`src/rtl/rle_dec_pkg.sv`:
```
// Shared definitions for the run-length decoder and its zigzag address map.
package rle_dec_pkg;

  localparam int BLOCK_SIZE = 64;
  localparam int COEF_W     = 16;
  localparam int ADDR_W     = 6;
  localparam int POS_W      = 7;

  typedef enum logic [2:0] {
    IDLE,
    WAIT_DC,
    WAIT_TOK,
    RUN,
    WRITE,
    FILL
  } state_t;

endpackage

```
`src/rtl/rle_dec_zigzag_rom.sv`:
```
// Combinational zigzag scan map: scan position k -> raster address of an 8x8 block.
module zigzag_rom
  import rle_dec_pkg::*;
(
  input  logic [ADDR_W-1:0] k,
  output logic [ADDR_W-1:0] a
);

  always_comb begin
    a = '0;
    case (k)
      6'd0:  a = 6'd0;   6'd1:  a = 6'd1;   6'd2:  a = 6'd8;   6'd3:  a = 6'd16;
      6'd4:  a = 6'd9;   6'd5:  a = 6'd2;   6'd6:  a = 6'd3;   6'd7:  a = 6'd10;
      6'd8:  a = 6'd17;  6'd9:  a = 6'd24;  6'd10: a = 6'd32;  6'd11: a = 6'd25;
      6'd12: a = 6'd18;  6'd13: a = 6'd11;  6'd14: a = 6'd4;   6'd15: a = 6'd5;
      6'd16: a = 6'd12;  6'd17: a = 6'd19;  6'd18: a = 6'd26;  6'd19: a = 6'd33;
      6'd20: a = 6'd40;  6'd21: a = 6'd48;  6'd22: a = 6'd41;  6'd23: a = 6'd34;
      6'd24: a = 6'd27;  6'd25: a = 6'd20;  6'd26: a = 6'd13;  6'd27: a = 6'd6;
      6'd28: a = 6'd7;   6'd29: a = 6'd14;  6'd30: a = 6'd21;  6'd31: a = 6'd28;
      6'd32: a = 6'd35;  6'd33: a = 6'd42;  6'd34: a = 6'd49;  6'd35: a = 6'd56;
      6'd36: a = 6'd57;  6'd37: a = 6'd50;  6'd38: a = 6'd43;  6'd39: a = 6'd36;
      6'd40: a = 6'd29;  6'd41: a = 6'd22;  6'd42: a = 6'd15;  6'd43: a = 6'd23;
      6'd44: a = 6'd30;  6'd45: a = 6'd37;  6'd46: a = 6'd44;  6'd47: a = 6'd51;
      6'd48: a = 6'd58;  6'd49: a = 6'd59;  6'd50: a = 6'd52;  6'd51: a = 6'd45;
      6'd52: a = 6'd38;  6'd53: a = 6'd31;  6'd54: a = 6'd39;  6'd55: a = 6'd46;
      6'd56: a = 6'd53;  6'd57: a = 6'd60;  6'd58: a = 6'd61;  6'd59: a = 6'd54;
      6'd60: a = 6'd47;  6'd61: a = 6'd55;  6'd62: a = 6'd62;  6'd63: a = 6'd63;
      default: a = '0;
    endcase
  end

endmodule

```
`src/rtl/rle_dec.sv`:
```
// Run-length token decoder: expands (run, value) tokens of one 8x8 block into
// 64 coefficient RAM writes, one word per clock, in scan order.
module rle_dec
  import rle_dec_pkg::*;
#(
  parameter int W      = COEF_W,
  parameter int ZIGZAG = 1
) (
  input  logic              clk,
  input  logic              reset,
  input  logic              en,
  output logic              rdy,
  output logic              s_rdy,
  input  logic              s_en,
  input  logic [W-1:0]      s_val,
  input  logic [5:0]        s_len,
  input  logic              s_end,
  input  logic              s_dc,
  output logic [ADDR_W-1:0] addr,
  output logic [W-1:0]      d,
  output logic              wren,
  output logic              err
);

  state_t           state;
  logic [POS_W-1:0] pos;
  logic [5:0]       run;
  logic [W-1:0]     val;
  logic             ovf;

  // Position 64 is one past the block; any write aimed there is dropped.
  assign ovf   = (pos >= POS_W'(BLOCK_SIZE));
  assign rdy   = (state == IDLE);
  assign s_rdy = (state == WAIT_DC) || (state == WAIT_TOK);

  if (ZIGZAG != 0) begin : g_zz
    zigzag_rom u_zz (
      .k(pos[ADDR_W-1:0]),
      .a(addr)
    );
  end else begin : g_lin
    assign addr = pos[ADDR_W-1:0];
  end

  // The DC word is written in its transfer cycle; every other word is written
  // from RUN/WRITE/FILL using the registered position and latched value.
  always_comb begin
    wren = 1'b0;
    d    = '0;
    case (state)
      WAIT_DC: begin
        wren = s_en;
        d    = s_end ? '0 : s_val;
      end
      RUN, FILL: wren = !ovf;
      WRITE: begin
        wren = !ovf;
        d    = val;
      end
      default: ;
    endcase
  end

  always_ff @(posedge clk or posedge reset) begin
    if (reset) begin
      state <= IDLE;
      pos   <= '0;
      run   <= '0;
      val   <= '0;
      err   <= 1'b0;
    end else begin
      case (state)
        IDLE: begin
          if (en) begin
            pos   <= '0;
            err   <= 1'b0;
            state <= WAIT_DC;
          end
        end
        WAIT_DC: begin
          if (s_en) begin
            if (s_end || !s_dc) err <= 1'b1;
            pos   <= POS_W'(1);
            state <= s_end ? FILL : WAIT_TOK;
          end
        end
        WAIT_TOK: begin
          if (s_en) begin
            if (s_end) begin
              state <= ovf ? IDLE : FILL;
            end else begin
              val <= s_val;
              run <= s_len;
              if (s_dc) err <= 1'b1;
              state <= (s_len != 6'd0) ? RUN : WRITE;
            end
          end
        end
        RUN: begin
          if (ovf) begin
            err   <= 1'b1;
            run   <= '0;
            state <= WAIT_TOK;
          end else begin
            pos <= pos + POS_W'(1);
            run <= run - 6'd1;
            if (run == 6'd1) state <= WRITE;
          end
        end
        WRITE: begin
          if (ovf) err <= 1'b1;
          else     pos <= pos + POS_W'(1);
          state <= WAIT_TOK;
        end
        FILL: begin
          pos <= pos + POS_W'(1);
          if (pos == POS_W'(BLOCK_SIZE - 1)) state <= IDLE;
        end
        default: state <= IDLE;
      endcase
    end
  end

endmodule
```
`config.mk`:
```
export PLATFORM = ihp-sg13g2
export DESIGN_NAME = rle_dec
export DESIGN_NICKNAME = d
export VERILOG_FILES = /design/src/rtl/rle_dec_pkg.sv /design/src/rtl/rle_dec_zigzag_rom.sv /design/src/rtl/rle_dec.sv
export SDC_FILE = /design/constraint.sdc
export NUM_CORES = 1
export LEC_CHECK = 0
export BUFFER_PORTS_ARGS = -buffer_cell sg13g2_buf_2
export CORE_ASPECT_RATIO = 0.6
export CORE_MARGIN = 20
export CORE_UTILIZATION = 60
export CTS_CLUSTER_DIAMETER = 80
export DETAILED_ROUTE_END_ITERATION = 16
export PLACE_DENSITY = 0.86
export SLEW_MARGIN = 20
export SYNTH_ARGS = -nofsm -noshare
export SYNTH_HDL_FRONTEND = slang
export SYNTH_SLANG_ARGS = --single-unit
```
`constraint.sdc`:
```
create_clock -name clk -period 2.5 [get_ports clk]
set_input_delay 0.375 -clock clk [delete_from_list [all_inputs] [get_ports clk]]
set_output_delay 0.375 -clock clk [all_outputs]
set_load 0.01 [all_outputs]
```
## Yosys cells after proc, flatten, opt, wreduce, memory -nomap -nowiden

Memories as Yosys holds them, arrays and structs flattened.
Index checks and enable logic that the tools add are counted.

- Add/subtract/negate cells: 2
- Magnitude comparators: 1
- Eq/ne operators: 17
- Multiplexer cells: 30
- Bitwise logic cells: 1
- Reduce and logical (&&, ||, !) cells: 16

Operators by type and width:

| cell | count |
|---|---|
| case mux 16 bit (2 select lines) | 1 |
| 2-to-1 mux 3 bit | 10 |
| case mux 7 bit (4 select lines) | 1 |
| 2-to-1 mux 7 bit | 3 |
| 2-to-1 mux 6 bit | 3 |
| case mux 3 bit (6 select lines) | 1 |
| 2-to-1 mux 16 bit | 1 |
| inequality test 2 bit, second input constant | 7 |
| case mux 6 bit (2 select lines) | 1 |
| AND reduction 8 bit | 1 |
| nonzero test 4 bit | 2 |
| adder 7 x 1 -> 7 bit, second input constant | 1 |
| equality test 7 x 6 -> 1 bit, second input constant | 1 |
| >= comparator 7 bit, second input constant | 1 |
| 2-to-1 mux 1 bit | 7 |
| equality test 3 x 2 -> 1 bit, second input constant | 2 |
| equality test 3 bit, second input constant | 2 |
| equality test 6 x 1 -> 1 bit, second input constant | 1 |
| AND reduction 3 bit | 2 |
| nonzero test 6 bit | 1 |
| subtractor 6 x 1 -> 6 bit, second input constant | 1 |
| AND reduction 5 bit | 1 |
| inequality test 2 x 1 -> 1 bit, second input constant | 2 |
| case mux 1 bit (4 select lines) | 1 |
| other kinds (11) | 13 |

- Bits in registers: 33
- ROM bits: 384
- Input port bits: 28
- Output and inout bits: 26
- Word-level logic and storage cells: 73
- Memories: 1

Memories:

| memory | words | bits a word | read ports | clocked after Yosys merged registers in | wr ports | line | RTL |
|---|---|---|---|---|---|---|---|
| (name not given) | 64 | 6 | 1 | 0 | 0 | rle_dec_zigzag_rom.sv:11 | `case (k)` |

## Longest topological paths before layout

Gate-level depths: netlist of run 1.

- Depth after elaboration: 5
- Depth in mapped cells: 8
- Mapped depth without buffers: 5

## Hierarchy

A second synthesis of run 1 with hierarchy kept.

- Cell total of the unflattened synthesis: 341
- Area total of the unflattened synthesis: 4830.8 µm²

Modules (own cells, without submodules):

| module | instances | cells each | area an instance (µm²) | seq. area each (µm²) |
|---|---|---|---|---|
| rle_dec | 1 | 221 | 3622.6 | 1616.6 |
| zigzag_rom | 1 | 120 | 1208.2 | 0.0 |

## Worst setup path after synthesis of run 1

Ideal clock, no wire load.

- Path kind: register -> output
- Start point: register state[2]
- End point: output d[10]
- Data arrival time: 975 ps
- Data required time: 2125 ps
- Setup slack: 1150 ps
- Cell stages (with the launch flop): 9
- Buffers on the path: 3
- Cell sequence: dfrbpq_1 > buf_16 > nor2_2 > buf_4 > and2_1 > nor2b_2 > buf_4 > a22oi_1 > inv_1

- Word-level cells in the longest chain between the ends: 2
- Elaborated cells on any way between the ends: 3
- Those cells by class: eq/ne (2); mux (1)

Ends and longest elaborated chain:

| what | line | RTL |
|---|---|---|
| from (decl) | rle_dec.sv:25 | `state_t state;` |
| from (signal assigned) | rle_dec.sv:84 | `state <= s_end ? FILL : WAIT_TOK;` |
| from (signal assigned) | rle_dec.sv:90 | `state <= ovf ? IDLE : FILL;` |
| from (signal assigned) | rle_dec.sv:95 | `state <= (s_len != 6'd0) ? RUN : WRITE;` |
| equality test 3 bit or equality test 3 x 1 -> 1 bit (tied branches) | rle_dec.sv:50 | `case (state)` |
| case mux 16 bit (2 select lines) (*) | rle_dec.sv:50 |  |
| to (decl) | rle_dec.sv:20 | `output logic [W-1:0] d,` |

Mark *: on every way between the ends. The rest lies on a longest branch, timed or not.

## Final worst setup path of run 1

- Start point: register state[2]
- End point: output d[1]

The elaborated chain is that of the path after synthesis.

==> impl_metrics.yaml, run 1 <==
outcome:
  run_status: "finished clean"
timing:
  grt_setup_unrepaired: "false"
  timing_worst_slew_pin_value_ns: 0.326
  holdWs_ns: 0.315
  total_of_endpoints_with_negative_setup_slack_in_the_final_report: 0
  setup_total_negative_slack_ns: 0
  layout_min_cycle_time_ns: 1.87
  max_slew_margin_pct: 87.0
  final_max_slew_viol_count: 0
  fanout_violations: 0
  fmax_mhz: 535
  period_share_pct: 74.7
  clock_skew_ns: 0.00605
  hold_violations: 0
logic_synthesis:
  mappedNetlistArea_sq_um: 4670
  synth_nets: 365
  ys_ff_latch: 33
  yosys.cell_types.count: 35
  synthesis.instances: 337
  yosysWarningCount: 1
  synth.yosys.seq_area_share_pct: 34.6
  syn_avg_cell_area_sq_um: 13.9
route:
  detail_route.iter0.violations: 107
  routed-wl-metal4_microns: 115
  dr_wl_metal3_mm: 5.29
  finalWirelength_mm: 9.71
  maxUsedRoutingLayer: "Metal5"
  via_density_per_instance: 6.30
  wl_per_cell_microns: 23.4
  drcViolationCount: 0
  detail_route.first_pass.iterations: 4
  wl_metal2_mm: 4.29
  vias_after_detailed_routing: 2615
  antenna_violation_net_count_after_detailed_routing: 0
cts:
  clock_transition_time_at_the_flip_flop_clock_pins_of_the_worst_setup_and_hold_paths_ns: 0.04
  cts-root-to-sink-buffers: 2
  hold_buffers: 0
  ctsRootBufferMaster: "sg13g2_buf_4"
  worst_skew_pair_later_pin_latency_ns: 0.22
  tritoncts: "done"
  tritoncts.num_buffers: 9
  cts_sinks: 33
  htree_levels: 3
  number_of_post_cts_setup_repair_buffers: 0
  cts-resized-gates: 0
power_and_ir_drop:
  power.density_nw_per_um2: 504
  clkPwrFrac_pct: 10.2
  leakagePower_nw: 153
  power_switching_uw: 932
  irDropWorstVdd_uv: 3750
  netSwitchingFraction_pct: 35.3
  pwr-share-seq_pct: 44.2
  p_int_mw: 1.71
  power_frac_comb_pct: 45.6
final_layout:
  layout.cells.most_common_list: "sg13g2_buf_2, sg13g2_o21ai_1, sg13g2_buf_1, sg13g2_inv_1, sg13g2_dfrbpq_1"
  fin_nets: 438
  area.growth.synth_to_final_pct: 12.2
  antenna-diode-count: 0
  drive_above_1_share_pct: 16.9
  final_common_cell: "sg13g2_buf_2"
  finish.instance_area_sq_um: 5240
place:
  placed_area_sq_um: 5070
  dp_hpwl_mm: 7.95
  portBuffers: 53
  gpl.final_weighted_congestion: 0.527
die:
  die_w_microns: 154
  floorplan.initialDensity_pct: 64.1
  design.die.area_sq_um: 16700
  rows: 17
  die_y_microns: 108
  io_pins: 54
  tapcell.inserted: 0
  core_box_area_sq_um: 7280
grt:
  grt_usage_pct: 7.85
  maximum_number_of_pins_on_one_net_before_global_route_repair: 9
  vias_in_the_first_global_route: 2712
  number_of_antenna_violations_at_the_first_check_in_global_routing: 0
  grt_pass1_wl_mm: 15.6
  globalRouteOverflowTotal: 0
min_path:
  class_of_the_tightest_hold_or_removal_check: "register to register"
  min_delay_path_depth: 2
critical_path:
  cp_data_arrival_time_ns: 1.49
  cp_data_required_time_ns: 2.12
  worstSetupPathType: "register to output pin"
  worstSetupEndpointType: "output pin"
  critical_path_launch_point_type: "register"
  critical_path.max_fanout: 8
  cells_on_worst_reg2reg_path: 6
job:
  cap_viol_max_count: 0
-- synth_stat cells, drive strengths merged --
library cell / instances / area (sq um)
o21ai: 44 / 399
dfrbpq: 33 / 1620
buf: 28 / 347
inv: 28 / 154
a22oi: 27 / 293
nor2: 25 / 189
a21oi: 24 / 223
mux2: 20 / 363
nand2: 16 / 116
nand2b: 16 / 151
nand3: 14 / 127
nor2b: 10 / 94.3
and2: 9 / 81.6
nor3: 8 / 72.6
a221oi: 6 / 87.1
or2: 6 / 56.2
a21o: 5 / 63.5
nand3b: 4 / 50.8
nand4: 4 / 43.5
nor4: 4 / 54.4
xnor2: 3 / 43.5
and4: 1 / 14.5
or3: 1 / 12.7
xor2: 1 / 14.5
-- sequential cells by signal, indices dropped and copies added (netlist names) --
| register | cells |
|---|---|
| val | 16 |
| pos | 7 |
| run | 6 |
| state | 3 |
| err | 1 |
-- cell type report --
| class | instances | area, sq um |
|---|---|---|
| fillers | 371 | 2040 |
| repair buffers | 90 | 749 |
| inverters | 28 | 154 |
| clock inverters | 7 | 38.1 |
| flip-flops and latches | 33 | 1620 |
| multi-input cells | 248 | 2550 |
| clock buffers | 9 | 131 |
-- kinds of logic (layout without fill, tap and decap cells) --
logic type	Yosys count	after routing	share of synthesized area, %
buffers and inverters	56	134	10.7
and+or+nand+nor	118	118	22.8
xor gates and xnor gates	4	4	1.24
AOI/OAI and AO/OA	106	106	22.8
muxes	20	20	7.77
DFF	33	33	34.6
-- through the flow --
step	instances	setup slack (ns)	util, %	power (mW)
3_5_place_dp	399	0.825	69.7	2.36
4_1_cts	415	0.642	72.0	2.63
3_3_place_gp	399	0.896	69.7	2.33
2_1_floorplan	337	1.15	-	2.07
5_1_grt	415	0.490	72.0	2.80
6_report	415	0.632	72.0	2.64
-- path summary, 6_finish.rpt --
path                           from     end  slack, ns
max in group asynchronous     reset  pos[0]       1.42
max                        state[2]    d[1]       0.63
min reg2reg                     err     err       0.32
min in group asynchronous     reset  val[1]       0.39
min                             err     err       0.32
max reg2reg                state[1]  val[4]       0.88
-- worst max-delay path: stages (launching register included) --
cell and delay, ns:
sg13g2_dfrbpq_1 0.23, sg13g2_nand2b_1 0.15, sg13g2_nor2_1 0.30, sg13g2_buf_1 0.18, sg13g2_buf_1 0.17, sg13g2_a22oi_1 0.11
sg13g2_inv_1 0.04, sg13g2_buf_2 0.08
-- per-layer routing --
| layer | vias to the layer above | global-route usage, % |
|---|---|---|
| Metal1 | 1354 | - |
| Metal2 | 1220 | 16.0 |
| Metal3 | 37 | 15.4 |
| Metal4 | 4 | 0 |
| Metal5 | - | 0 |
-- power by group through the flow --
| stage | sequential (mW) | combinational [mW] | clock, mW |
|---|---|---|---|
| after CTS | 1.16 | 1.19 | 0.274 |
| after global placement | 1.17 | 1.16 | 0 |
| after floorplan | 1.12 | 0.950 | 0 |
| after detailed placement | 1.17 | 1.18 | 0 |
| after global routing | 1.18 | 1.33 | 0.294 |
| final | 1.17 | 1.20 | 0.269 |
Note: power is estimated with default switching activity, not from simulation.
==> inputs of run 2 (changes only) <==
--- a/config.mk
+++ b/config.mk
@@ -8,10 +8,10 @@
 export BUFFER_PORTS_ARGS = -buffer_cell sg13g2_buf_2
 export CORE_ASPECT_RATIO = 0.6
 export CORE_MARGIN = 20
-export CORE_UTILIZATION = 60
+export CORE_UTILIZATION = 52
 export CTS_CLUSTER_DIAMETER = 80
 export DETAILED_ROUTE_END_ITERATION = 16
-export PLACE_DENSITY = 0.86
+export PLACE_DENSITY = 0.79
 export SLEW_MARGIN = 20
 export SYNTH_ARGS = -nofsm -noshare
 export SYNTH_HDL_FRONTEND = slang
==> constraint.sdc (replaced) <==
create_clock -name clk -period 1.6 [get_ports clk]
set_input_delay 0.24 -clock clk [delete_from_list [all_inputs] [get_ports clk]]
set_output_delay 0.24 -clock clk [all_outputs]
set_load 0.01 [all_outputs]
==> run 2 against run 1 <==
- setup slack worse by 0.53 ns
- via count is 2.2% higher
- largest power group unchanged
- combinational power is 63% higher
- sequential share of layout area is 0.67 points lower
- final cell count is 1.7% higher
- clock skew is 0.0012 ns lower
- critical endpoint is now addr[3]
- routed wire length is 5.5% higher
==> impl_metrics.yaml, run 2 (synthesis gave the netlist of run 1 again) <==
outcome:
  run_status: "finished clean"
final_layout:
  largest_register_ff_count: 16
  area.growth.synth_to_final_pct: 15.0
  fin_nets: 445
  top_regs: "val: 16 flops, pos: 7 flops, run: 6 flops"
  drive_above_1_share_pct: 21.3
  final_common_cell: "sg13g2_buf_2"
  finish.cell_count_without_fillers: 422
  post-route-util_pct: 64.7
  antenna-diode-count: 0
  layout.cells.most_common_list: "sg13g2_buf_2, sg13g2_o21ai_1, sg13g2_inv_1, sg13g2_dfrbpq_1, sg13g2_buf_1"
  max_flop_register: "val"
power_and_ir_drop:
  power.density_nw_per_um2: 784
  leakagePower_nw: 212
  pwr-share-seq_pct: 43.4
  post-layout-total-power_mw: 4.21
  power_frac_comb_pct: 46.2
  irDropWorstVdd_uv: 14200
  clkPwrFrac_pct: 10.3
  p_int_mw: 2.72
  netSwitchingFraction_pct: 35.3
  power_switching_mw: 1.48
cts:
  ctsRootBufferMaster: "sg13g2_buf_4"
  htree_levels: 3
  clock_transition_time_at_the_flip_flop_clock_pins_of_the_worst_setup_and_hold_paths_ns: 0.04
  worst_skew_pair_later_pin_latency_ns: 0.23
  cts_sinks: 33
  tritoncts.num_buffers: 9
  cts-root-to-sink-buffers: 2
  tritoncts: "done"
min_path:
  holdPathEnd: "val[13]"
  timing.hold.worst.start: "s_val[13]"
  class_of_the_tightest_hold_or_removal_check: "input port to register"
  min_delay_path_depth: 2
route:
  wl_per_cell_microns: 24.3
  routed-wl-metal4_microns: 205
  drcViolationCount: 0
  wl_metal2_mm: 4.54
  detail_route.first_pass.iterations: 4
  dr_wl_metal3_mm: 5.49
  antenna_violation_net_count_after_detailed_routing: 0
  vias_after_detailed_routing: 2673
  via_density_per_instance: 6.33
  detail_route.iter0.violations: 154
  finalWirelength_mm: 10.2
place:
  gpl.final_weighted_congestion: 0.521
  dp_cells: 404
  dp_hpwl_mm: 8.13
  portBuffers: 53
die:
  design.die.area_sq_um: 18400
  core_box_area_sq_um: 8300
  rows: 18
  floorplan.initialDensity_pct: 56.3
  die_y_microns: 113
  tapcell.inserted: 0
  io_pins: 54
  die_w_microns: 162
critical_path:
  cells_on_worst_reg2reg_path: 6
  worst_r2r_endpoint: "pos[3]"
  critical_path_launch_point_type: "register"
  regToRegStartpoint: "state[2]"
  cp_data_required_time_ns: 1.36
  critical_path.max_fanout: 8
  worstSetupEndpointType: "output pin"
  worstSetupPathType: "register to output pin"
  setup_slack_of_the_most_critical_reg_to_reg_path_ns: 0.23
  cp_data_arrival_time_ns: 1.26
timing:
  fmax_mhz: 666
  fanout_violations: 0
  layout_min_cycle_time_ns: 1.50
  period_share_pct: 93.8
  final_max_slew_viol_count: 0
  timing_worst_slew_pin_value_ns: 0.335
  clock_skew_ns: 0.00489
  grt_setup_unrepaired: "false"
  max_slew_margin_pct: 86.6
  setup_total_negative_slack_ns: 0
  total_of_endpoints_with_negative_setup_slack_in_the_final_report: 0
  hold_violations: 0
grt:
  vias_in_the_first_global_route: 2755
  number_of_antenna_violations_at_the_first_check_in_global_routing: 0
  gr-usage-metal3_pct: 14.5
  grt_busiest_layer: "Metal2"
  global_route_track_usage_on_metal4_pct: 0
  grt_usage_pct: 7.51
  grt_pass1_wl_mm: 16.0
  metal2_usage_pct: 15.6
  globalRouteOverflowTotal: 0
  maximum_number_of_pins_on_one_net_before_global_route_repair: 9
job:
  cap_viol_max_count: 0
[run 2: cell count changes in the layout (fill, tap and decap cells not counted), moves of 2 or more]
cell             change
sg13g2_buf_1         -8
sg13g2_buf_2        +12
sg13g2_buf_8         +2
sg13g2_dfrbpq_1      -2
sg13g2_dfrbpq_2      +2
[run 2: metrics by stage]
step           cell area (sq um)  hold slack [ns]  setup slack (ns)
2_1_floorplan               4670            0.300             0.385
3_3_place_gp                5150            0.311             0.300
3_5_place_dp                5150            0.313             0.248
4_1_cts                     5320            0.199            0.0231
5_1_grt                     5370            0.197           0.00391
6_report                    5370            0.214            0.0986
[run 2: final cells by class]
type	count	area (sq um)
flip-flops and latches	33	1620
inverters	28	154
multi-input cells	248	2560
repair buffers	97	862
clock inverters	7	38.1
clock buffers	9	131
fillers	435	2930
[run 2: repair_timing]
action                                  CTS  global route
endpoints found under the setup margin    0            18
hold buffers                              0             0
setup buffers                             0             2
gates resized for setup                   0            13
[run 2: worst max-delay path: stages (launching register included)]
cell and delay (ns):
sg13g2_dfrbpq_1 0.24, sg13g2_buf_1 0.17, sg13g2_buf_2 0.17, sg13g2_o21ai_1 0.08
sg13g2_a22oi_1 0.11, sg13g2_o21ai_1 0.07, sg13g2_o21ai_1 0.10, sg13g2_buf_2 0.10
[run 2: per-layer routing]
layer / part of all wire (%) / up-vias
Metal1: - / 1370
Metal2: 44 / 1234
Metal3: 54 / 67
Metal4: 2.0 / 2
Metal5: 0.029 / -
[run 2: power by group through the flow]
stage	clock network [mW]	logic, mW	registers (mW)
floorplan	0	1.48	1.76
global placement	0	1.85	1.83
detailed placement	0	1.87	1.84
CTS	0.445	1.89	1.82
global route	0.469	2.14	1.85
finish	0.434	1.95	1.83
[run 2: worst max path at each step]
stage | start | end | slack, ns | cells past startpoint
floorplan | state[2] | d[10] | 0.39 | 8
global placement | state[2] | val[1] | 0.30 | 6
detailed placement | state[2] | val[5] | 0.25 | 6
CTS | pos[2] | addr[1] | 0.02 | 8
global route | state[2] | d[9] | 0.004 | 7
finish | pos[3] | addr[3] | 0.1 | 7
==> inputs of run 3 (changes only) <==
--- a/config.mk
+++ b/config.mk
@@ -5,7 +5,7 @@
 export SDC_FILE = /design/constraint.sdc
 export NUM_CORES = 1
 export LEC_CHECK = 0
-export BUFFER_PORTS_ARGS = -buffer_cell sg13g2_buf_2
+export BUFFER_PORTS_ARGS = -buffer_cell sg13g2_buf_4
 export CORE_ASPECT_RATIO = 0.6
 export CORE_MARGIN = 20
 export CORE_UTILIZATION = 52
==> run 3 against run 2 <==
- worst hold slack worse by 0.0082 ns
- clock power hardly changed
- global-route usage is 0.57 points higher
- routed wire length is 4.9% higher
- critical path type unchanged
- utilization is 3.5 points higher
- register-to-register slack worse by 0.07 ns
- count of clock-buffer cells in the layout stayed put
==> impl_metrics.yaml, run 3 (synthesis gave the netlist of run 1 again) <==
die:
  core_box_area_sq_um: 8300
  die_y_microns: 113
  rows: 18
  io_pins: 54
  floorplan.initialDensity_pct: 56.3
  tapcell.inserted: 0
  die_w_microns: 162
  design.die.area_sq_um: 18400
final_layout:
  antenna-diode-count: 0
  final_common_cell: "sg13g2_buf_4"
  drive_above_1_share_pct: 20.9
  area.growth.synth_to_final_pct: 21.1
  finish.cell_count_without_fillers: 425
  max_flop_register: "val"
  largest_register_ff_count: 16
  post-route-util_pct: 68.2
  top_regs: "val: 16 flops, pos: 7 flops, run: 6 flops"
  fin_nets: 448
  layout.cells.most_common_list: "sg13g2_buf_4, sg13g2_o21ai_1, sg13g2_buf_1, sg13g2_inv_1, sg13g2_dfrbpq_1"
  finish.instance_area_sq_um: 5660
grt:
  vias_in_the_first_global_route: 2779
  globalRouteOverflowTotal: 0
  grt_pass1_wl_mm: 17.0
  number_of_antenna_violations_at_the_first_check_in_global_routing: 0
  grt_usage_pct: 8.08
  maximum_number_of_pins_on_one_net_before_global_route_repair: 9
power_and_ir_drop:
  leakagePower_nw: 202
  power.density_nw_per_um2: 772
  irDropWorstVdd_uv: 14800
  post-layout-total-power_mw: 4.37
job:
  cap_viol_max_count: 0
cts:
  tritoncts: "done"
  htree_levels: 3
  ctsRootBufferMaster: "sg13g2_buf_4"
  cts_sinks: 33
  clock_transition_time_at_the_flip_flop_clock_pins_of_the_worst_setup_and_hold_paths_ns: 0.04
  cts-root-to-sink-buffers: 2
  worst_skew_pair_later_pin_latency_ns: 0.23
  number_of_post_cts_setup_repair_buffers: 0
  hold_buffers: 0
  tritoncts.num_buffers: 9
critical_path:
  worstSetupStartpoint: "pos[3]"
  worst_r2r_endpoint: "val[3]"
  worstSetupPathType: "register to output pin"
  worstSetupEndpointType: "output pin"
  setup_slack_of_the_most_critical_reg_to_reg_path_ns: 0.16
  critical_path.max_fanout: 8
  cp_data_arrival_time_ns: 1.30
  timing.critical_path.to: "addr[3]"
  worst_path_largest_cell_delay_ns: 0.26
  cp_data_required_time_ns: 1.36
  critical_path.most_common_cell: "sg13g2_o21ai_1"
  worstPathCellList: "nor2b_1, o21ai_1, a22oi_1, o21ai_1, o21ai_1, buf_4"
  critical_path_launch_point_type: "register"
  regToRegStartpoint: "state[1]"
  cells_on_worst_reg2reg_path: 6
  cp_slowest_cell: "sg13g2_dfrbpq_1"
place:
  placed_area_sq_um: 5460
  dp_hpwl_mm: 8.68
  gpl.final_weighted_congestion: 0.527
  dp_cells: 409
  portBuffers: 53
  dp_slack_ns: 0.178
timing:
  clock_skew_ns: 0.00575
  fanout_violations: 0
  timing_worst_slew_pin_value_ns: 0.275
  layout_setup_ws_ns: 0.0600
  period_share_pct: 96.3
  max_slew_margin_pct: 89.0
  fmax_mhz: 649
  layout_min_cycle_time_ns: 1.54
  grt_setup_unrepaired: "true"
  total_of_endpoints_with_negative_setup_slack_in_the_final_report: 0
  final_max_slew_viol_count: 0
  hold_violations: 0
outcome:
  run_status: "finished clean"
route:
  antenna_violation_net_count_after_detailed_routing: 0
  detail_route.iter0.violations: 134
  detail_route.first_pass.iterations: 4
  drcViolationCount: 0
  wl_per_cell_microns: 25.3
  via_density_per_instance: 6.30
  finalWirelength_mm: 10.7
  vias_after_detailed_routing: 2676
min_path:
  timing.hold.worst.start: "s_val[13]"
  class_of_the_tightest_hold_or_removal_check: "input port to register"
-- run 3: critical path, delay by kind of cell (launching register included) --
family | cells | cell delay, ns
AO/OA/AOI/OAI | 4 | 0.43
buffers and inverters | 1 | 0.12
flip-flops | 1 | 0.26
AND/OR/NAND/NOR | 1 | 0.26
-- run 3: metal layers --
layer | global-route usage [%] | routed length (microns)
Metal2 | 17.9 | 4920
Metal3 | 14.8 | 5580
Metal4 | 0 | 239
Metal5 | 0 | 0
-- run 3: worst min path at each step --
stage                         end  slack, ns  depth (start not counted)
final                     val[13]       0.21                          2
after CTS                 val[13]       0.20                          2
after global routing      val[11]       0.18                          2
after detailed placement  val[15]       0.31                          1
after floorplan           val[10]       0.30                          1
after global placement    val[11]       0.31                          1
-- run 3: report_power, final --
part / internal (mW) / total [mW] / switching (mW)
Sequential: 1.63 / 1.85 / 0.221
Combinational: 0.987 / 2.08 / 1.09
Clock: 0.219 / 0.437 / 0.217
Total: 2.84 / 4.37 / 1.53
-- run 3: per-stage QoR --
step	hold slack (ns)	setup TNS [ns]
floorplan	0.300	0
CTS	0.196	0
detailed placement	0.313	0
global placement	0.310	0
global route	0.181	-0.0658
finish	0.206	0
-- run 3: timing repair --
action	4_1_cts	5_1_grt
resized for setup	0	14
endpoints found under the hold margin	0	0
endpoints found under the setup margin	0	21
-- run 3: layout make-up --
class / count / area [sq um]
clock buffers: 9 / 131
flip-flops and latches: 33 / 1620
repair buffers: 100 / 1150
inverters: 28 / 154
multi-input cells: 248 / 2560
clock inverters: 7 / 38.1
fillers: 423 / 2640
